Note: the PDK is modified. The flow below ran on ASAP7 with modified .lib files, in which the cells' delays, pin capacitances and power were randomly rescaled. The results are therefore not those of the original ASAP7. The other PDK files (.lef, .gds, wire RC) are unchanged.

===== config.mk =====
export PLATFORM = asap7
export DESIGN_NAME = fifo_credit_tx_flat
export DESIGN_NICKNAME = d
export VERILOG_FILES = /design/src/rtl/fifo_credit_tx_pkg.sv /design/src/rtl/fifo_credit_tx_if.sv /design/src/rtl/fifo_credit_tx_credit_counter.sv /design/src/rtl/fifo_credit_tx.sv /design/src/flat_wrapper.sv
export SDC_FILE = /design/constraint.sdc
export NUM_CORES = 1
export LEC_CHECK = 0
export BC_NLDM_LIB_FILES = /design/modified/asap7sc7p5t_AO_RVT_FF_nldm_211120.lib /design/modified/asap7sc7p5t_INVBUF_RVT_FF_nldm_220122.lib /design/modified/asap7sc7p5t_OA_RVT_FF_nldm_211120.lib /design/modified/asap7sc7p5t_SIMPLE_RVT_FF_nldm_211120.lib /design/modified/asap7sc7p5t_SEQ_RVT_FF_nldm_220123.lib
export BUFFER_PORTS_ARGS = -buffer_cell BUFx4_ASAP7_75t_R
export CAP_MARGIN = 20
export CORE_ASPECT_RATIO = 1.1
export CORE_MARGIN = 2
export CORE_UTILIZATION = 45
export CORNER = BC
export DETAILED_ROUTE_END_ITERATION = 10
export PLACE_DENSITY = 0.77
export SETUP_SLACK_MARGIN = 10.0
export SLEW_MARGIN = 5
export SYNTH_ARGS = -nofsm -noshare
export SYNTH_HDL_FRONTEND = slang
export SYNTH_SLANG_ARGS = --single-unit

===== constraint.sdc =====
# times in ps, capacitances in fF
create_clock -name clk -period 420 [get_ports clk]
set_input_delay 42 -clock clk [delete_from_list [all_inputs] [get_ports clk]]
set_output_delay 42 -clock clk [all_outputs]
set_load 0.5 [all_outputs]

===== src/rtl/fifo_credit_tx_pkg.sv =====
// Shared types for the credit-flow-controlled FIFO-to-link transmitter.
package fifo_tx_pkg;

  typedef enum logic [1:0] {
    BODY      = 2'b00,
    HEAD      = 2'b01,
    TAIL      = 2'b10,
    HEAD_TAIL = 2'b11
  } flit_type_t;

  typedef enum logic {
    IDLE   = 1'b0,
    IN_PKT = 1'b1
  } tx_state_t;

  // Flit type occupies the top FLIT_TYPE_MSB+1 bits of every flit.
  localparam int unsigned FLIT_TYPE_MSB = 1;

endpackage


===== src/rtl/fifo_credit_tx_if.sv =====
// FIFO-side and link-side signals of fifo_credit_tx; master is the transmitter view.
interface fifo_credit_tx_if #(
  parameter int unsigned WIDTH   = 34,
  parameter int unsigned CREDITS = 2
);
  localparam int unsigned CW = $clog2(CREDITS + 1);

  logic             en_i;
  logic             fifo_empty_i;
  logic [WIDTH-1:0] fifo_data_i;
  logic             fifo_rd_o;
  logic             link_vld_o;
  logic [WIDTH-1:0] link_data_o;
  logic             link_credit_i;
  logic [CW-1:0]    credits_o;
  logic             lock_o;
  logic             err_o;

  modport master (
    input  en_i, fifo_empty_i, fifo_data_i, link_credit_i,
    output fifo_rd_o, link_vld_o, link_data_o, credits_o, lock_o, err_o
  );

  modport slave (
    output en_i, fifo_empty_i, fifo_data_i, link_credit_i,
    input  fifo_rd_o, link_vld_o, link_data_o, credits_o, lock_o, err_o
  );
endinterface


===== src/rtl/fifo_credit_tx_credit_counter.sv =====
// Downstream credit counter: resets full, saturates at CREDITS, flags a return while full.
module credit_counter #(
  parameter int unsigned CREDITS = 2,
  localparam int unsigned CW     = $clog2(CREDITS + 1)
) (
  input  logic          clk,
  input  logic          arst,
  input  logic          consume_i,
  input  logic          return_i,
  output logic [CW-1:0] count_o,
  output logic          avail_o,
  output logic          ovf_o
);
  logic [CW-1:0] r_count;
  logic          w_full;

  assign w_full  = (r_count == CW'(CREDITS));
  assign count_o = r_count;
  assign avail_o = (r_count != '0);
  assign ovf_o   = return_i & ~consume_i & w_full;

  always_ff @(posedge clk or posedge arst) begin
    if (arst) begin
      r_count <= CW'(CREDITS);
    end else if (consume_i && !return_i) begin
      r_count <= r_count - CW'(1);
    end else if (return_i && !consume_i && !w_full) begin
      r_count <= r_count + CW'(1);
    end
  end
endmodule


===== src/rtl/fifo_credit_tx.sv =====
// Drains a router input FIFO onto a credit-controlled link and tracks packet framing.
// Optional protocol checker enabled by defining FIFO_CREDIT_TX_CHECK_EN.
module fifo_credit_tx
  import fifo_tx_pkg::*;
#(
  parameter int unsigned WIDTH   = 34,
  parameter int unsigned CREDITS = 2
) (
  input  logic           clk,
  input  logic           arst,
  fifo_credit_tx_if.master bus
);
  localparam int unsigned CW = $clog2(CREDITS + 1);

  logic             w_pop;
  logic             w_avail;
  logic             w_ovf;
  logic [CW-1:0]    w_count;
  flit_type_t       w_type;
  tx_state_t        r_state;
  logic             r_link_vld;
  logic [WIDTH-1:0] r_link_data;

  credit_counter #(.CREDITS(CREDITS)) u_credit (
    .clk       (clk),
    .arst      (arst),
    .consume_i (w_pop),
    .return_i  (bus.link_credit_i),
    .count_o   (w_count),
    .avail_o   (w_avail),
    .ovf_o     (w_ovf)
  );

  // Pop uses only the registered count; a credit returning this cycle helps next cycle.
  assign w_pop  = ~arst & bus.en_i & ~bus.fifo_empty_i & w_avail;
  assign w_type = flit_type_t'(bus.fifo_data_i[WIDTH-1 -: FLIT_TYPE_MSB+1]);

  assign bus.fifo_rd_o   = w_pop;
  assign bus.credits_o   = w_count;
  assign bus.link_vld_o  = r_link_vld;
  assign bus.link_data_o = r_link_data;
  assign bus.lock_o      = (r_state == IN_PKT) |
                           (w_pop & (r_state == IDLE) & (w_type == HEAD));

  always_ff @(posedge clk or posedge arst) begin
    if (arst) begin
      r_state     <= IDLE;
      r_link_vld  <= 1'b0;
      r_link_data <= '0;
    end else begin
      r_link_vld  <= w_pop;
      r_link_data <= w_pop ? bus.fifo_data_i : '0;
      if (w_pop) begin
        case (r_state)
          IDLE:    if (w_type == HEAD) r_state <= IN_PKT;
          IN_PKT:  if (w_type == TAIL || w_type == HEAD_TAIL) r_state <= IDLE;
          default: r_state <= IDLE;
        endcase
      end
    end
  end

`ifdef FIFO_CREDIT_TX_CHECK_EN
  logic r_err;
  logic w_err;

  assign w_err = (w_pop & (r_state == IDLE)   & (w_type == BODY || w_type == TAIL)) |
                 (w_pop & (r_state == IN_PKT) & (w_type == HEAD)) |
                 w_ovf;

  always_ff @(posedge clk or posedge arst) begin
    if (arst) begin
      r_err <= 1'b0;
    end else begin
      r_err <= w_err;
    end
  end

  assign bus.err_o = r_err;
`else
  logic w_unused_ovf;
  assign w_unused_ovf = w_ovf;
  assign bus.err_o    = 1'b0;
`endif
endmodule


===== src/flat_wrapper.sv =====
// flat-port wrapper written by rule: the top's interface ports become plain ports
module fifo_credit_tx_flat import fifo_tx_pkg::*;
#(
  parameter int unsigned WIDTH   = 34,
  parameter int unsigned CREDITS = 2
)
  (clk, arst, bus_en_i, bus_fifo_empty_i, bus_fifo_data_i, bus_link_credit_i, bus_fifo_rd_o, bus_link_vld_o, bus_link_data_o, bus_credits_o, bus_lock_o, bus_err_o);
  fifo_credit_tx_if #(.WIDTH(WIDTH), .CREDITS(CREDITS)) bus_i ();
  input  logic clk;
  input  logic arst;
  input wire logic [$bits(bus_i.en_i)-1:0] bus_en_i;
  input wire logic [$bits(bus_i.fifo_empty_i)-1:0] bus_fifo_empty_i;
  input wire logic [$bits(bus_i.fifo_data_i)-1:0] bus_fifo_data_i;
  input wire logic [$bits(bus_i.link_credit_i)-1:0] bus_link_credit_i;
  output wire logic [$bits(bus_i.fifo_rd_o)-1:0] bus_fifo_rd_o;
  output wire logic [$bits(bus_i.link_vld_o)-1:0] bus_link_vld_o;
  output wire logic [$bits(bus_i.link_data_o)-1:0] bus_link_data_o;
  output wire logic [$bits(bus_i.credits_o)-1:0] bus_credits_o;
  output wire logic [$bits(bus_i.lock_o)-1:0] bus_lock_o;
  output wire logic [$bits(bus_i.err_o)-1:0] bus_err_o;
  assign bus_i.en_i = bus_en_i;
  assign bus_i.fifo_empty_i = bus_fifo_empty_i;
  assign bus_i.fifo_data_i = bus_fifo_data_i;
  assign bus_i.link_credit_i = bus_link_credit_i;
  assign bus_fifo_rd_o = bus_i.fifo_rd_o;
  assign bus_link_vld_o = bus_i.link_vld_o;
  assign bus_link_data_o = bus_i.link_data_o;
  assign bus_credits_o = bus_i.credits_o;
  assign bus_lock_o = bus_i.lock_o;
  assign bus_err_o = bus_i.err_o;
  fifo_credit_tx #(.WIDTH(WIDTH), .CREDITS(CREDITS)) u_core (.clk(clk), .arst(arst), .bus(bus_i));
endmodule

===== asap7_excerpts/config.mk =====
# From asap7/config.mk (excerpt)
# The design's config.mk overrides what is set with ?=.
export DONT_USE_CELLS          = *x1p*_ASAP7* *xp*_ASAP7*
export DONT_USE_CELLS          += SDF* ICG*
export PLACE_DENSITY ?= 0.60
export MIN_ROUTING_LAYER       ?= M2
export MIN_CLK_ROUTING_LAYER   ?= M4
export MAX_ROUTING_LAYER       ?= M7

===== asap7_excerpts/tech.lef =====
# From asap7/lef/asap7_tech_1x_201209.lef (excerpt)
LAYER M1
  TYPE ROUTING ;
  DIRECTION VERTICAL ;
  PITCH 0.036 ;
  WIDTH 0.018 ;
END M1
LAYER M2
  TYPE ROUTING ;
  DIRECTION HORIZONTAL ;
  WIDTH 0.018 ;
  PITCH 0.045 0.036 ;
END M2
LAYER M3
  TYPE ROUTING ;
  DIRECTION VERTICAL ;
  PITCH 0.036 ;
  WIDTH 0.018 ;
END M3
LAYER M4
  TYPE ROUTING ;
  DIRECTION HORIZONTAL ;
  PITCH 0.048 ;
  WIDTH 0.024 ;
END M4
LAYER M5
  TYPE ROUTING ;
  DIRECTION VERTICAL ;
  PITCH 0.048 ;
  WIDTH 0.024 ;
END M5
LAYER M6
  TYPE ROUTING ;
  DIRECTION HORIZONTAL ;
  PITCH 0.064 ;
  WIDTH 0.032 ;
END M6
LAYER M7
  TYPE ROUTING ;
  DIRECTION VERTICAL ;
  PITCH 0.064 ;
  WIDTH 0.032 ;
  TYPE ROUTING ;
  DIRECTION VERTICAL ;
END M7
# From asap7/lef/asap7sc7p5t_28_R_1x_220121a.lef (excerpt)
SITE asap7sc7p5t
  CLASS CORE ;
  SIZE 0.054 BY 0.270 ;
END asap7sc7p5t

===== asap7_excerpts/setRC.tcl =====
# From asap7/setRC.tcl (excerpt)
# Resistance in kohm and capacitance in fF, per um of wire. Final timing uses extracted values instead.
set_layer_rc -layer M2 -resistance 4.62311E-02 -capacitance 1.84542E-01
set_layer_rc -layer M3 -resistance 3.63251E-02 -capacitance 1.53955E-01
set_layer_rc -layer M4 -resistance 2.03083E-02 -capacitance 1.89434E-01
set_layer_rc -layer M5 -resistance 1.93005E-02 -capacitance 1.71593E-01
set_layer_rc -layer M6 -resistance 1.18619E-02 -capacitance 1.76146E-01
set_layer_rc -layer M7 -resistance 1.25311E-02 -capacitance 1.47030E-01
set_wire_rc -signal -resistance 3.23151E-02 -capacitance 1.73323E-01
set_wire_rc -clock -resistance 5.13971E-02 -capacitance 1.44549E-01

===== asap7_excerpts/modified/cells.lib =====
/* modified .lib (not the original values) */
/* An excerpt, not the whole library; the values are the modified ones that the flow read. It holds,
   for a selection of cell families, the type with the most total area after synthesis (run 1). It
   also covers part of the worst setup path after layout (run 1). Some of that path's arcs have
   their delay table, with only the index points near the path's slews and loads. Further tables are
   examples, with their first few index points only. All files have the units and conditions of the
   first. Other cells, attributes and tables are omitted. */
/* /design/modified/asap7sc7p5t_AO_RVT_FF_nldm_211120.lib (modified) */
library (asap7sc7p5t_AO_RVT_FF_nldm_211120) {
  delay_model : table_lookup;
  capacitive_load_unit (1,ff);
  leakage_power_unit : "1pW";
  time_unit : "1ps";
  voltage_unit : "1V";
  input_threshold_pct_fall : 50;
  input_threshold_pct_rise : 50;
  nom_voltage : 0.77;
  output_threshold_pct_fall : 50;
  output_threshold_pct_rise : 50;
  slew_lower_threshold_pct_fall : 10;
  slew_lower_threshold_pct_rise : 10;
  slew_upper_threshold_pct_fall : 90;
  slew_upper_threshold_pct_rise : 90;
  lu_table_template (delay_template_7x7_x1) {
    variable_1 : input_net_transition;
    variable_2 : total_output_net_capacitance;
  }
  cell (AO211x2_ASAP7_75t_R) {
    area : 0.23328;
    leakage_power () {
      value : 99.7888;
    }
    pin (Y) {
      direction : output;
      function : "(A1 * A2) + (B) + (C)";
      max_capacitance : 92.16;
      timing () {
        related_pin : "A1";
        timing_sense : positive_unate;
        timing_type : combinational;
        cell_rise (delay_template_7x7_x1) {
          index_1 ("5, 10, 20");
          index_2 ("1.44, 2.88, 5.76");
          values ( \
            "18.8045, 21.2718, 25.4354", \
            "19.9784, 22.4579, 26.618", \
            "22.6887, 25.1406, 29.3001" \
          );
        }
      }
    }
    pin (A1) {
      direction : input;
      capacitance : 1.18886;
    }
    pin (A2) {
      direction : input;
      capacitance : 1.12655;
    }
    pin (B) {
      direction : input;
      capacitance : 1.0755;
    }
    pin (C) {
      direction : input;
      capacitance : 1.12344;
    }
  }
}
/* /design/modified/asap7sc7p5t_INVBUF_RVT_FF_nldm_220122.lib (modified) */
library (asap7sc7p5t_INVBUF_RVT_FF_nldm_211120) {
  lu_table_template (delay_template_7x7_x1) {
    variable_1 : input_net_transition;
    variable_2 : total_output_net_capacitance;
  }
  power_lut_template (power_template_7x7_x1) {
    variable_1 : input_transition_time;
    variable_2 : total_output_net_capacitance;
  }
  cell (BUFx4_ASAP7_75t_R) {
    area : 0.10206;
    pin (Y) {
      direction : output;
      function : "A";
      max_capacitance : 184.32;
      timing () {
        related_pin : "A";
        timing_sense : positive_unate;
        timing_type : combinational;
        cell_rise (delay_template_7x7_x1) {
          index_1 ("80, 160");
          index_2 ("2.88, 5.76");
          values ( \
            "37.5573, 40.6221", \
            "47.1137, 50.4751" \
          );
        }
      }
    }
    pin (A) {
      direction : input;
      capacitance : 0.581966;
    }
  }
  cell (BUFx6f_ASAP7_75t_R) {
    area : 0.1458;
    leakage_power () {
      value : 185.26;
    }
    pin (Y) {
      direction : output;
      function : "A";
      max_capacitance : 184.32;
    }
    pin (A) {
      direction : input;
      capacitance : 1.33316;
    }
  }
  cell (INVx1_ASAP7_75t_R) {
    area : 0.04374;
    leakage_power () {
      value : 15.3296;
    }
    pin (Y) {
      direction : output;
      function : "!A";
      max_capacitance : 46.08;
      internal_power () {
        related_pin : "A";
        rise_power (power_template_7x7_x1) {
          index_1 ("5, 10");
          index_2 ("0.72, 1.44, 2.88");
          values ( \
            "0.124891, 0.128626, 0.131691", \
            "0.120249, 0.122497, 0.124772" \
          );
        }
      }
    }
    pin (A) {
      direction : input;
      capacitance : 0.738413;
    }
  }
  cell (INVx2_ASAP7_75t_R) {
    area : 0.05832;
    pin (Y) {
      direction : output;
      function : "!A";
      max_capacitance : 92.16;
      timing () {
        related_pin : "A";
        timing_sense : negative_unate;
        timing_type : combinational;
        cell_rise (delay_template_7x7_x1) {
          index_1 ("20, 40, 80");
          index_2 ("2.88, 5.76");
          values ( \
            "9.01032, 12.6711", \
            "11.9609, 16.9281", \
            "16.1314, 22.7465" \
          );
        }
      }
    }
    pin (A) {
      direction : input;
      capacitance : 1.42609;
    }
  }
}
/* /design/modified/asap7sc7p5t_OA_RVT_FF_nldm_211120.lib (modified) */
library (asap7sc7p5t_OA_RVT_FF_nldm_211120) {
  lu_table_template (delay_template_7x7_x1) {
    variable_1 : input_net_transition;
    variable_2 : total_output_net_capacitance;
  }
  cell (OA211x2_ASAP7_75t_R) {
    area : 0.11664;
    leakage_power () {
      value : 98.883;
    }
    pin (Y) {
      direction : output;
      function : "(A1 * B * C) + (A2 * B * C)";
      max_capacitance : 92.16;
      timing () {
        related_pin : "A2";
        timing_sense : positive_unate;
        timing_type : combinational;
        cell_rise (delay_template_7x7_x1) {
          index_1 ("20, 40");
          index_2 ("23.04, 46.08");
          values ( \
            "39.1414, 61.0235", \
            "42.2991, 64.1916" \
          );
        }
      }
    }
    pin (A1) {
      direction : input;
      capacitance : 0.763044;
    }
    pin (A2) {
      direction : input;
      capacitance : 0.804291;
    }
    pin (B) {
      direction : input;
      capacitance : 0.616194;
    }
    pin (C) {
      direction : input;
      capacitance : 0.630638;
    }
  }
}
/* /design/modified/asap7sc7p5t_SIMPLE_RVT_FF_nldm_211120.lib (modified) */
library (asap7sc7p5t_SIMPLE_RVT_FF_nldm_250407) {
  lu_table_template (delay_template_7x7) {
    variable_1 : input_net_transition;
    variable_2 : total_output_net_capacitance;
  }
  power_lut_template (power_template_7x7) {
    variable_1 : input_transition_time;
    variable_2 : total_output_net_capacitance;
  }
  cell (AND2x2_ASAP7_75t_R) {
    area : 0.08748;
    cell_leakage_power : 42.0392;
    leakage_power () {
      value : 42.0392;
    }
    pin (Y) {
      direction : output;
      function : "(A * B)";
      max_capacitance : 92.16;
      timing () {
        related_pin : "A";
        timing_sense : positive_unate;
        timing_type : combinational;
        cell_rise (delay_template_7x7) {
          index_1 ("5, 10");
          index_2 ("1.44, 2.88");
          values ( \
            "13.1938, 15.453", \
            "14.0745, 16.3315" \
          );
        }
      }
      internal_power () {
        related_pin : "B";
        rise_power (power_template_7x7) {
          index_1 ("5, 10, 20");
          index_2 ("1.44, 2.88, 5.76");
          values ( \
            "0.467754, 0.483374, 0.498408", \
            "0.460681, 0.474334, 0.49089", \
            "0.45178, 0.460225, 0.477958" \
          );
        }
      }
    }
    pin (A) {
      direction : input;
      capacitance : 0.791738;
    }
    pin (B) {
      direction : input;
      capacitance : 0.807815;
    }
  }
  cell (NOR2x1_ASAP7_75t_R) {
    area : 0.08748;
    cell_leakage_power : 38.5332;
    leakage_power () {
      value : 38.5332;
    }
    pin (Y) {
      direction : output;
      function : "(!A * !B)";
      max_capacitance : 46.08;
      timing () {
        related_pin : "A";
        timing_sense : negative_unate;
        timing_type : combinational;
        cell_rise (delay_template_7x7) {
          index_1 ("5, 10");
          index_2 ("0.72, 1.44, 2.88");
          values ( \
            "5.62883, 7.19599, 10.2612", \
            "6.63989, 8.25707, 11.3376" \
          );
        }
      }
    }
    pin (A) {
      direction : input;
      capacitance : 1.38359;
    }
    pin (B) {
      direction : input;
      capacitance : 1.40232;
    }
  }
  cell (OR4x1_ASAP7_75t_R) {
    area : 0.10206;
    cell_leakage_power : 52.5834;
    leakage_power () {
      value : 52.5834;
    }
    pin (Y) {
      direction : output;
      function : "(A) + (B) + (C) + (D)";
      max_capacitance : 46.08;
      timing () {
        related_pin : "A";
        timing_sense : positive_unate;
        timing_type : combinational;
        cell_rise (delay_template_7x7) {
          index_1 ("5, 10, 20");
          index_2 ("0.72, 1.44, 2.88");
          values ( \
            "9.06219, 10.9333, 14.4424", \
            "10.357, 12.2304, 15.7497", \
            "12.1419, 14.0526, 17.6019" \
          );
        }
      }
    }
    pin (A) {
      direction : input;
      capacitance : 0.630653;
    }
    pin (B) {
      direction : input;
      capacitance : 0.589099;
    }
    pin (C) {
      direction : input;
      capacitance : 0.587841;
    }
    pin (D) {
      direction : input;
      capacitance : 0.605225;
    }
  }
  cell (TIEHIx1_ASAP7_75t_R) {
    area : 0.04374;
    cell_leakage_power : 0.484314;
    leakage_power () {
      value : 0.484314;
    }
    pin (H) {
      direction : output;
      function : "1";
    }
  }
}
/* /design/modified/asap7sc7p5t_SEQ_RVT_FF_nldm_220123.lib (modified) */
library (asap7sc7p5t_SEQ_RVT_FF_nldm_220123) {
  lu_table_template (delay_template_7x7) {
    variable_1 : input_net_transition;
    variable_2 : total_output_net_capacitance;
  }
  power_lut_template (passive_power_template_7x1) {
    variable_1 : input_transition_time;
  }
  cell (DFFASRHQNx1_ASAP7_75t_R) {
    area : 0.37908;
    leakage_power () {
      value : 139.19;
    }
    pin (QN) {
      direction : output;
      function : "IQN";
      max_capacitance : 46.08;
      timing () {
        related_pin : "CLK";
        timing_sense : non_unate;
        timing_type : rising_edge;
        cell_fall (delay_template_7x7) {
          index_1 ("20, 40");
          index_2 ("2.88, 5.76, 11.52");
          values ( \
            "49.0551, 58.3008, 73.212", \
            "53.0272, 62.2804, 77.2007" \
          );
        }
      }
    }
    pin (CLK) {
      direction : input;
      capacitance : 0.62894;
      internal_power () {
        when : "(!D * !RESETN * !SETN * !QN)";
        rise_power (passive_power_template_7x1) {
          index_1 ("5, 10, 20");
          values ( \
            "0.257565, 0.253838, 0.250228" \
          );
        }
      }
    }
    pin (D) {
      direction : input;
      capacitance : 0.779286;
    }
    pin (RESETN) {
      direction : input;
      capacitance : 1.00364;
    }
    pin (SETN) {
      direction : input;
      capacitance : 1.45558;
    }
    ff (IQN,IQNN) {
      clear : "!SETN";
      clocked_on : "CLK";
      next_state : "!D";
      preset : "!RESETN";
    }
  }
}

Results with the modified .lib:
# == Cells and area after synthesis (run 1), for the excerpt's cell types ==
# synth_cells_by_type
cell_type,n,area_um2
DFFASRHQNx1,38,14.405
AND2x2,34,2.974
INVx1,40,1.750
BUFx6f,3,0.437
AO211x2,1,0.233
OA211x2,2,0.233
OR4x1,2,0.204
INVx2,2,0.117
NOR2x1,1,0.087
TIEHIx1,1,0.044
other types (12),13,1.531
total,137,22.016

# == Slew, load and delay along the final worst setup path (run 1) ==
# Loads are pin plus wire capacitance. Wire resistance can move a delay away from a plain table lookup.
# layout_path_start
path_type,reg-to-output
launch_clock_arrival_ps,42.9
# layout_path_arcs
cell_type,arc,edges,wire_delay_in_ps,input_transition_ps,output_load_fF,arc_delay_ps,t_out_ps
DFFASRHQNx1,CLK->QN,rise->fall,0.0,30.6,5.50,59.4,102.3
INVx2,A->Y,fall->rise,0.3,39.0,5.13,15.0,117.6
OA211x2,A2->Y,rise->rise,0.9,21.0,33.21,45.1,163.6
BUFx4,A->Y,rise->rise,3.3,81.2,0.73,35.4,202.3
# layout_path_end
arrival_time_ps,202.4
t_required_ps,378.0
path_slack_ps,175.6

Results with the modified .lib:
==> metrics.md, run 1 <==
| Metric | Value |
|---|---|
| Outcome | finished, final reports clean |
| Endpoint class of the critical path | output port |
| Gpl congestion | between 0.5 and 0.6 |
| Hold Path Class | input port to register |
| Crit start category | register |
| # setup viols final | 0 |
| Post-route cell area | between 30 and 40 um2 |
| Compound-Gate Fraction of Synth Area | 0.03841 |
| Post-synth top area share | 0.6543 |
| Initial Util | 0.4760 |
| Row cnt | 26 |
| Final wirelength | about 460 um |
| Postcts setup bufs | 0 |
| CP cell instances | INVx2, OA211x2, BUFx4 |
| IR Drop Worst-Case VDD | 1.757 mV |
| Tmin final | 244.4 ps |
| Mapped Area | 22.02 um2 |
| CTS tree | done |
| Clk root buf | BUFx2 |
| Area share of fa/ha/maj cells after synthesis | 0 |
| Worst Tran Pin Value | 83.76 ps |
| CTS Buffer Depth | 2 |
| Initial DRT Pass Iterations | 4 |
| Worst Setup SP | u_core.u_credit.count_o[0] |
| Hold Buf Count CTS | 0 |
| Post-synthesis xor/xnor area fraction | 0 |
| Critical path depth | 3 |
| Net count, final | 294 |
| Flops & latches, synth | 38 |
| RSZ-0062 raised after global routing | false |
| R2R Setup Slk | 254 ps |
| CP bufs+invs | 2 |
| Vias in the first global route | 1484 |
| Leak | about 11 nW |
| Simple-Gate Fraction of Synth Area | 0.1834 |
| Global-route wire length before repair | 706 um |
| Multi-input gate area | 4.884 um2 |
| Largest net degree at the start of global routing | 37 |
| Crit Reg-Reg Endpoint | u_core.bus.link_data_o[23] |
| CP Capture Point | bus_fifo_rd_o |
| Delay-heaviest family, CP | flip-flops |
| Non-Filler Instances | 308 |
| Unique masters post-synth | 22 |
| Die span in x | 10.67 um |
| Placed inst area | 32.70 um2 |
| Post-DRT Antenna Nets | 0 |
| Total power | 0.2434 mW |
| Boundary Pins | just under 80 |
| DIE AREA | 120.9 um2 |
| Initial DRC Count | 33 |
| # Max-Cap Violations | 0 |
| Global Route Usage Sum | 0.04737 |
| Largest family of logic cells by synthesized area | simple AND/OR/NAND/NOR gates |
| Routed len/inst | 1.490 um |
| Worst path slowest cell | DFFASRHQNx1 |
| Port-buffer cells | just under 80 |
| Clock Pin Slew Worst Setup and Hold Paths | 31 ps |
| Final Hold Fails | 0 |
| Fill cells | around 260 |
| FF-to-FF path depth | 3 |
| Area contributors post-synth | DFFASRHQNx1, AND2x2, INVx1 |
| CP Max Fanout | 36 |
| Final Skew | 4.159 ps |
| Residual DRC | 0 |
| M3 routed wirelength | 194 um |
| Via count | 1475 |
| WP data required | 378 ps |
| Power per Cell Area | ~7300 nW/um2 |
| YS warnings | 1 |
| Placed Instances | 300 |
| CTS sink cnt | 38 |
| Register area | 14.41 um2 |
| Via density | between 4 and 5 |
| Post-CTS sizing | 0 |
| Kind of critical path | register to output port |
| Core ar. | 46.25 um2 |
| Share of layout cells above drive strength 1 | 0.5039 |
| Crit path DAT | 202 ps |
| Area grow syn2layout | 51.65% |
| M4 WL post-DR | 68 um |
| Cells after synthesis | 137 |
| Clk Latency, worst-skew pair | 43 ps |
| Post-synthesis sequential area ratio | 0.6543 |
| Reg-to-Reg Start | u_core.u_credit.count_o[0] |
| Chip height | 11.34 um |
| Area leader, netlist | DFFASRHQNx1 |
| Maximum clock rate | 4091 MHz |
| Worst path max stage delay | approximately 59 ps |
| Total gr overflow | 0 |
| Mapped Avg Cell Area | 0.1607 um2 |
| CTS H-tree depth | 2 |
| Final period utilization | 0.5820 |
| Relative slew slack | 0.7382 |
| Diode count | 0 |
| Fin. max-slew vios | 0 |
| Fin Setup TNS | 0 ps |
| Num CTS Buffers | 5 |
| Post-DP HPWL | 412.7 um |
| M2 wire length | 133 um |
-- cells in the final DEF, fill, tap and decap left out, drive strengths merged --
master,n
AND2,34
AND3,2
AND4,1
AND5,1
AO211,1
AO32,1
AOI22,1
BUF,86
DFFASRHQN,38
INV,43
NOR2,1
OA211,2
OAI21,1
OR2,1
OR3,1
OR4,2
OR5,1
TIEHI,38
TIELO,1
-- sequential cells by signal, summed over array words and instances, names as in the netlist --
name and cells:
u_core.bus.link_data_o 34, u_core.bus.link_vld_o 1, u_core.r_state 1, u_core.u_credit.count_o 2
-- routing by layer --
layer / share of wire / track usage
M2: 0.29 / 0.07459
M3: 0.42 / 0.08886
M4: 0.15 / 0.03547
M5: 0.14 / 0.03763
M6: 0 / 0
M7: 0 / 0
-- layout make-up --
class | count | area share
clock buffers | 7 | 0.01834
clock inverters | 1 | 0.002183
inverters | 42 | 0.05590
multi-input cells | 50 | 0.1463
flip-flops and latches | 38 | 0.4314
well taps | 52 | 0.04541
tie cells | 39 | 0.05109
repair buffers | 79 | 0.2493
-- power breakdown --
| group | leakage, nW | internal (mW) | switching [mW] |
|---|---|---|---|
| Combinational | 7.81 | 0.0416 | 0.0350 |
| Sequential | 2.84 | 0.0789 | 0.0119 |
| Clock | 0.324 | 0.0252 | 0.0509 |
| Total | 11.0 | 0.146 | 0.0978 |
-- Yosys cell counts --
library cell  number
OR2x4              1
OR3x4              1
AND5x1             1
TIEHIx1            1
AND2x2            34
OA211x2            2
AND3x1             2
INVx2              2
BUFx2              1
OR4x1              2
OR5x1              1
DFFASRHQNx1       38
BUFx12f            1
INVx1             40
BUFx6f             3
NOR2x1             1
TIELOx1            1
AO32x1             1
AND4x2             1
OAI21x1            1
AO211x2            1
AOI22x1            1
-- worst reg2reg max path: stages (launching register included) --
cell         delay [ps]
DFFASRHQNx1          59
INVx2                15
OA211x2              46
AND2x2               32
-- per-stage QoR --
stage / worst slack, ps / hold slack, ps / util
after floorplan: 264.6 / 37.64 / -
final: 175.6 / 9.090 / 0.7219
after detailed placement: 213.6 / 42.70 / 0.7071
after global placement: 214.0 / 42.63 / 0.6970
after global routing: 166.9 / 6.327 / 0.7219
after CTS: 172.5 / 7.693 / 0.7219
-- logic make-up (layout without fill, tap and decap cells) --
kind of cell / Yosys count / count (layout)
flip-flops: 38 / 38
AO/OA/AOI/OAI: 6 / 6
buffers and inverters: 47 / 129
AND/OR/NAND/NOR: 44 / 44
other: 2 / 39
-- worst min-delay path by stage --
stage	startpoint	end	slack [ps]	depth (start not counted)
after floorplan	bus_fifo_data_i[33]	u_core.r_state	38	1
after global placement	u_core.r_state	u_core.r_state	43	1
after detailed placement	u_core.r_state	u_core.r_state	43	1
after CTS	bus_fifo_data_i[33]	u_core.r_state	8	2
final	bus_fifo_data_i[33]	u_core.r_state	9	2
after global routing	bus_fifo_data_i[33]	u_core.r_state	6	2
Power figures use the tool's default switching activity.
==> inputs of run 2 (changes only) <==
Settings changed: ABC_AREA set to 1, PLACE_DENSITY 0.77 to 0.76.
Clock period 420 ps to 250 ps, I/O delays scaled along.
Results with the modified .lib:
==> run 2 against run 1 <==
Via count rose by 9.8%; critical path depth rose by 2; synthesized cell count rose by 1.5%; critical endpoint is now bus_lock_o; clock skew fell by 0.16 ps; critical path type unchanged; die area rose by 4.3%; non-clock buffer count rose by 33; synthesized area rose by 6.8%; global-route usage rose by 0.45 points; combinational power rose by 130%.
==> metrics.md, run 2 <==
| Metric | Value |
|---|---|
| Non-Filler Instances | 343 (was 308) |
| Diode count | 0 (unchanged) |
| Postcts setup bufs | 0 (unchanged) |
| Ys async rst share | 1.000 (unchanged) |
| Post-synthesis sequential area ratio | 0.6125 (was 0.6543) |
| Final wirelength | 529 um (was 459 um) |
| Area contributors post-synth | DFFASRHQNx1, AND3x2, INVx1 (was DFFASRHQNx1, AND2x2, INVx1) |
| Post-DP HPWL | 405.1 um (was 412.7 um) |
| Mapped Area | 23.52 um2 (was 22.02 um2) |
| CTS H-tree depth | 2 (unchanged) |
| Post-route cell area | 36.61 um2 (was 33.39 um2) |
| Vias in the first global route | 1624 (was 1484) |
| Fin. max-slew vios | 0 (unchanged) |
| Commonest non-fill, non-tap cell in the layout | BUFx4 (unchanged) |
| Clk root buf | BUFx2 (unchanged) |
| Final Skew | 3.999 ps (was 4.159 ps) |
| Endpoint class of the critical path | output port (unchanged) |
| Chip height | 11.58 um (was 11.34 um) |
| Unique masters post-synth | 25 (was 22) |
| Clk Latency, worst-skew pair | 43 ps (about the same) |
| Initial Util | 0.4741 (was 0.4760) |
| Via density | 4.720 (was 4.789) |
| WP data required | 225 ps (was 378 ps) |
| Residual DRC | 0 (unchanged) |
| Row cnt | 27 (was 26) |
| Largest register FFs | 34 (unchanged) |
| Final period utilization | 0.8060 |
| DIE AREA | 126.1 um2 (was 120.9 um2) |
| Die span in x | 10.89 um (was 10.67 um) |
| Port-buffer cells | 77 (unchanged) |
| Worst Slack Setup Final | 48.50 ps (was 175.6 ps) |
| Maximum clock rate | 4963 MHz |
| Tmin final | 201.5 ps |
| CP Max Fanout | 4 (was 36) |
| Total power | 0.4485 mW (was 0.2434 mW) |
| Post-synth top area share | 0.6125 (was 0.6543) |
| Reg-to-Reg Start | u_core.u_credit.count_o[0] (unchanged) |
| Outcome | finished, final reports clean (unchanged) |
| Top_reg_cell synth | DFFASRHQNx1 (unchanged) |
| Final Hold Fails | 0 (unchanged) |
| Cells after synthesis | 139 (was 137) |
| Area grow syn2layout | 55.67% (was 51.65%) |
| Fill cells | 239 (was 258) |
| Routed len/inst | 1.542 um (was 1.490 um) |
| Total gr overflow | 0 (unchanged) |
| Relative slew slack | 0.6576 (was 0.7382) |
| RSZ-0062 raised after global routing | false (unchanged) |
| Initial DRC Count | 50 (was 33) |
| Placed inst area | 33.45 um2 (was 32.70 um2) |
| Post-DRT Antenna Nets | 0 (unchanged) |
| Global Route Usage Sum | 0.05192 (was 0.04737) |
| Fin Setup TNS | 0 ps (unchanged) |
| Flops & latches, synth | 38 (unchanged) |
| Clock Pin Slew Worst Setup and Hold Paths | 32 ps (was 31 ps) |
| Core ar. | 49.60 um2 (was 46.25 um2) |
| Gpl congestion | 0.5233 (was 0.5164) |
| Net count, final | 327 (was 294) |
| Crit path DAT | 177 ps (was 202 ps) |
| CTS sink cnt | 38 (unchanged) |
| Setup slack at placement | 99.48 ps (was 213.6 ps) |
| # Max-Cap Violations | 0 (unchanged) |
| Crit Reg-Reg Endpoint | u_core.u_credit.count_o[1] (was u_core.bus.link_data_o[23]) |
| Kind of critical path | register to output port (unchanged) |
| Hold Path Class | input port to register (unchanged) |
| Via count | 1619 (was 1475) |
| Global-route wire length before repair | 821 um (was 706 um) |
| Power per Cell Area | 12250 nW/um2 (was 7291 nW/um2) |
| Boundary Pins | 79 (unchanged) |
| R2R Setup Slk | 108 ps (was 254 ps) |
| Commonest cells post-synth | INVx1, DFFASRHQNx1, AND3x2 (was INVx1, DFFASRHQNx1, AND2x2) |
| CP Capture Point | bus_lock_o (was bus_fifo_rd_o) |
| # setup viols final | 0 (unchanged) |
| Worst Setup SP | u_core.u_credit.count_o[0] (unchanged) |
| Largest net degree at the start of global routing | 39 (was 37) |
| Area leader, netlist | DFFASRHQNx1 (unchanged) |
| Placed Instances | 301 (was 300) |
| CTS Buffer Depth | 2 (unchanged) |
| Worst Tran Pin Value | 109.6 ps (was 83.76 ps) |
| FF-to-FF path depth | 5 (was 3) |
| Crit start category | register (unchanged) |
| Share of layout cells above drive strength 1 | 0.5640 (was 0.5039) |
| Initial DRT Pass Iterations | 4 (unchanged) |
| Top-count cell post-synth | INVx1 (unchanged) |
| YS warnings | 1 (unchanged) |
| IR Drop Worst-Case VDD | 4.711 mV (was 1.757 mV) |
| Mapped Avg Cell Area | 0.1692 um2 (was 0.1607 um2) |
| Most frequent cells in the layout | BUFx4, INVx1, BUFx2, DFFASRHQNx1, TIEHIx1 (was BUFx4, INVx1, DFFASRHQNx1, TIEHIx1, AND2x2) |
| Leak | 11.83 nW (was 10.97 nW) |
| CTS tree | done (unchanged) |
| Num CTS Buffers | 5 (unchanged) |
## run 2: cell count changes after synthesis, sizes merged, moves of 2 or more
cell / before / now
NOR2: 1 / 3
OA211: 2 / 0
OR4: 2 / 0
NAND2: 0 / 4
BUF: 5 / 7
AND2: 34 / 1
AND3: 2 / 33
## run 2: layout make-up
cell class,count,area [um2],area share
Sequential cell,38,14.41,0.3935
Tap cell,54,1.575,0.04301
Clock inverter,1,0.07290,0.001991
Tie cell,39,1.706,0.04659
Multi-Input combinational cell,49,5.788,0.1581
Timing Repair Buffer,112,10.42,0.2847
Inverter,43,2.027,0.05536
Clock buffer,7,0.6124,0.01673
## run 2: cell families after synthesis
kind of cell / Yosys count / synth area share
buf+inv: 50 / 0.1376
simple gates: 43 / 0.2133
flops: 38 / 0.6125
compound gates: 5 / 0.02542
other cells: 2 / 0.003720
xor+xnor: 1 / 0.007440
## run 2: worst min-delay path by stage
stage          cells after the start           startpoint                    endpoint
4_1_cts                            2  bus_fifo_data_i[33]  u_core.bus.link_data_o[33]
2_1_floorplan                      1  bus_fifo_data_i[27]  u_core.bus.link_data_o[27]
3_5_place_dp                       1       u_core.r_state              u_core.r_state
3_3_place_gp                       1       u_core.r_state              u_core.r_state
6_report                           3  bus_fifo_data_i[28]  u_core.bus.link_data_o[28]
5_1_grt                            3  bus_fifo_data_i[27]  u_core.bus.link_data_o[27]
## run 2: where the power goes
part | internal [mW] | total (mW) | switching, mW
Clock | 0.0423 | 0.128 | 0.0854
Combinational | 0.0743 | 0.175 | 0.101
Sequential | 0.129 | 0.145 | 0.0163
## run 2: routing by layer
| layer | wire length (um) | part of all wire | GRT usage |
|---|---|---|---|
| M2 | 154 | 0.29 | 0.08461 |
| M3 | 263 | 0.50 | 0.1071 |
| M4 | 58 | 0.11 | 0.02868 |
| M5 | 53 | 0.10 | 0.03496 |
| M6 | 0 | 0 | 0 |
| M7 | 0 | 0 | 0 |
## run 2: metrics by stage
step                hold WS [ps]    util
finish                     7.151  0.7381
global route               4.126  0.7381
detailed placement         41.67  0.6743
global placement           41.66  0.6743
floorplan                  24.17       -
CTS                        1.340  0.7366
## run 2: what timing repair did
item                      4_1_cts  5_1_grt
hold buffers                   33        1
hold endpoints to repair       33        1
gates resized for setup         0        0
## run 2: critical path, cell delays in order (launching register included)
cell	delay, ps
DFFASRHQNx1	57
AND2x4	25
NOR2x2	13
NAND2x2	12
OAI21x1	5
BUFx4	20
==> inputs of run 3 (changes only) <==
Settings changed: ABC_AREA 1 to 0, CORE_UTILIZATION 45 to 43, PLACE_DENSITY 0.76 to 0.77.
Clock period 250 ps to 185 ps, I/O delays scaled along.
Results with the modified .lib:
==> run 3 against run 2 <==
Worst setup slack worse by 48 ps; final area increased by 0.44%; largest cell class unchanged; highest routed layer unchanged; global-route usage rose by 0.28 points.
==> metrics.md, run 3 (synthesis gave the netlist of run 1 again) <==
| Metric | Value |
|---|---|
| Initial Util | 0.4474 (was 0.4741) |
| Total power | 0.6093 mW (was 0.4485 mW) |
| Die span in x | 10.82 um (was 10.89 um) |
| Diode count | 0 (unchanged) |
| Num CTS Buffers | 5 (unchanged) |
| Crit start category | register (unchanged) |
| Post-DP HPWL | 408.3 um (was 405.1 um) |
| Fin. max-slew vios | 0 (unchanged) |
| Global Route Usage Sum | 0.05472 (was 0.05192) |
| Crit path DAT | 166 ps (was 177 ps) |
| Total gr overflow | 0 (unchanged) |
| Final Skew | 4.210 ps (was 3.999 ps) |
| Final wirelength | 528 um (was 529 um) |
| Largest register FFs | 34 (unchanged) |
| CTS sink cnt | 38 (unchanged) |
| Maximum clock rate | 5431 MHz |
| Residual DRC | 0 (unchanged) |
| Port-buffer cells | 77 (unchanged) |
| Endpoint class of the critical path | output port (unchanged) |
| Power share of the combinational group | 0.388 (was 0.391) |
| WHS | 3.307 ps (was 7.151 ps) |
| Internal | 0.3705 mW (was 0.2457 mW) |
| Boundary Pins | 79 (unchanged) |
| Relative slew slack | 0.7656 (was 0.6576) |
| Non-Filler Instances | 355 (was 343) |
| Largest net degree at the start of global routing | 39 (unchanged) |
| Final Hold Fails | 0 (unchanged) |
| CP Max Fanout | 4 (unchanged) |
| IR Drop Worst-Case VDD | 4.359 mV (was 4.711 mV) |
| Post-layout util | 0.7473 (was 0.7381) |
| Global-route wire length before repair | 843 um (was 821 um) |
| DIE AREA | 124.5 um2 (was 126.1 um2) |
| Final period utilization | 0.9953 |
| Via density | 4.845 (was 4.720) |
| Sw Share | 0.3919 (was 0.4522) |
| Worst Slack Setup Final | 0.8700 ps (was 48.50 ps) |
| WP data required | 167 ps (was 225 ps) |
| Tmin final | between 150 and 200 ps |
| Chip height | 11.50 um (was 11.58 um) |
| Net count, final | 339 (was 327) |
| Share of layout cells above drive strength 1 | 0.5781 (was 0.5640) |
| Row cnt | 27 (unchanged) |
| Clk Latency, worst-skew pair | 43 ps (about the same) |
| Sw Pwr | 0.2388 mW (was 0.2028 mW) |
| Gpl congestion | 0.5267 (was 0.5233) |
| Worst Tran Pin Value | 75.01 ps (was 109.6 ps) |
| Most frequent cells in the layout | BUFx4, INVx1, BUFx2, DFFASRHQNx1, TIEHIx1 (unchanged) |
| Vias in the first global route | 1775 (was 1624) |
| Power per Cell Area | 16570 nW/um2 (was 12250 nW/um2) |
| CTS tree | done (unchanged) |
| CTS H-tree depth | 2 (unchanged) |
| Outcome | finished, final reports clean (unchanged) |
| Initial DRC Count | 23 (was 50) |
| Routed len/inst | 1.487 um (was 1.542 um) |
| Kind of critical path | register to output port (unchanged) |
| Setup slack at placement | 34.88 ps (was 99.48 ps) |
| Placed inst area | 32.73 um2 (was 33.45 um2) |
| CTS Buffer Depth | 2 (unchanged) |
| Core ar. | 49.21 um2 (was 49.60 um2) |
| Clock Pin Slew Worst Setup and Hold Paths | 31 ps (was 32 ps) |
| # Max-Cap Violations | 0 (unchanged) |
| Placed Instances | 303 (was 301) |
| Clk root buf | BUFx2 (unchanged) |
| Clock Power Share | 0.283 (was 0.285) |
| Post-DRT Antenna Nets | 0 (unchanged) |
| Post-route cell area | 36.77 um2 (was 36.61 um2) |
| Hold Path Class | input port to register (unchanged) |
| Sequential Power Share | 0.329 (was 0.324) |
| Fill cells | 235 (was 239) |
| Leak | 12.64 nW (was 11.83 nW) |
| Commonest non-fill, non-tap cell in the layout | BUFx4 (unchanged) |
| Via count | 1720 (was 1619) |
| Fin Setup TNS | 0 ps (unchanged) |
| RSZ-0062 raised after global routing | true (was false) |
| Area grow syn2layout | 67.02% (was 55.67%) |
| Initial DRT Pass Iterations | 2 (was 4) |
| # setup viols final | 0 (unchanged) |
-- run 3: cell types whose count changed in the layout (fill, tap and decap cells not counted), sizes merged, moves of 2 or more --
cell,change
BUF,+12
AND3,-31
AND2,+33
NOR2,-2
OA211,+2
NAND2,-4
OR4,+2
-- run 3: worst max-delay path: stages (launching register included) --
cell         delay, ps
DFFASRHQNx1         54
AND2x2              18
OR4x1               28
OAI21x1              8
BUFx4f              13
-- run 3: final cells by class --
type | instances | area [um2] | share of cell area
sequential | 38 | 14.41 | 0.3918
timing repair buffer | 124 | 11.65 | 0.3168
multi-input combinational | 50 | 4.884 | 0.1328
inverter | 42 | 1.866 | 0.05075
tie | 39 | 1.706 | 0.04639
tap | 54 | 1.575 | 0.04282
clock buffer | 7 | 0.6124 | 0.01665
clock inverter | 1 | 0.07290 | 0.001983
-- run 3: final timing paths --
check	start	end	slack [ps]	cells past startpoint
worst max-delay path	u_core.u_credit.count_o[0]	bus_lock_o	0.9	4
worst min-delay path	bus_fifo_data_i[15]	u_core.bus.link_data_o[15]	3	3
worst max register to register	u_core.u_credit.count_o[0]	u_core.bus.link_data_o[7]	22	5
worst min register to register	u_core.r_state	u_core.r_state	43	1
max in group asynchronous	arst	u_core.u_credit.count_o[1]	138	4
min in group asynchronous	arst	u_core.r_state	11	4
-- run 3: per-layer routing --
layer | wire length, um | vias up | share of wire | GRT usage
M1 | - | 675 | - | -
M2 | 151 | 868 | 0.29 | 0.08226
M3 | 253 | 134 | 0.48 | 0.1187
M4 | 74 | 43 | 0.14 | 0.03354
M5 | 49 | 0 | 0.093 | 0.03225
M6 | 0 | 0 | 0 | 0
M7 | 0 | - | 0 | 0
-- run 3: timing repair --
item / in CTS / in global routing
resized for setup: 1 / 0
setup buffers: 7 / 2
endpoints found under the hold margin: 34 / 8
pin swaps: 4 / 3
hold buffers: 34 / 1
endpoints found under the setup margin: 2 / 1
-- run 3: power by group through the flow --
stage | registers [mW] | logic, mW | clock network, mW
floorplan | 0.209 | 0.0998 | 0
global placement | 0.210 | 0.175 | 0
detailed placement | 0.211 | 0.176 | 0
CTS | 0.200 | 0.224 | 0.176
global route | 0.202 | 0.249 | 0.187
finish | 0.200 | 0.236 | 0.173
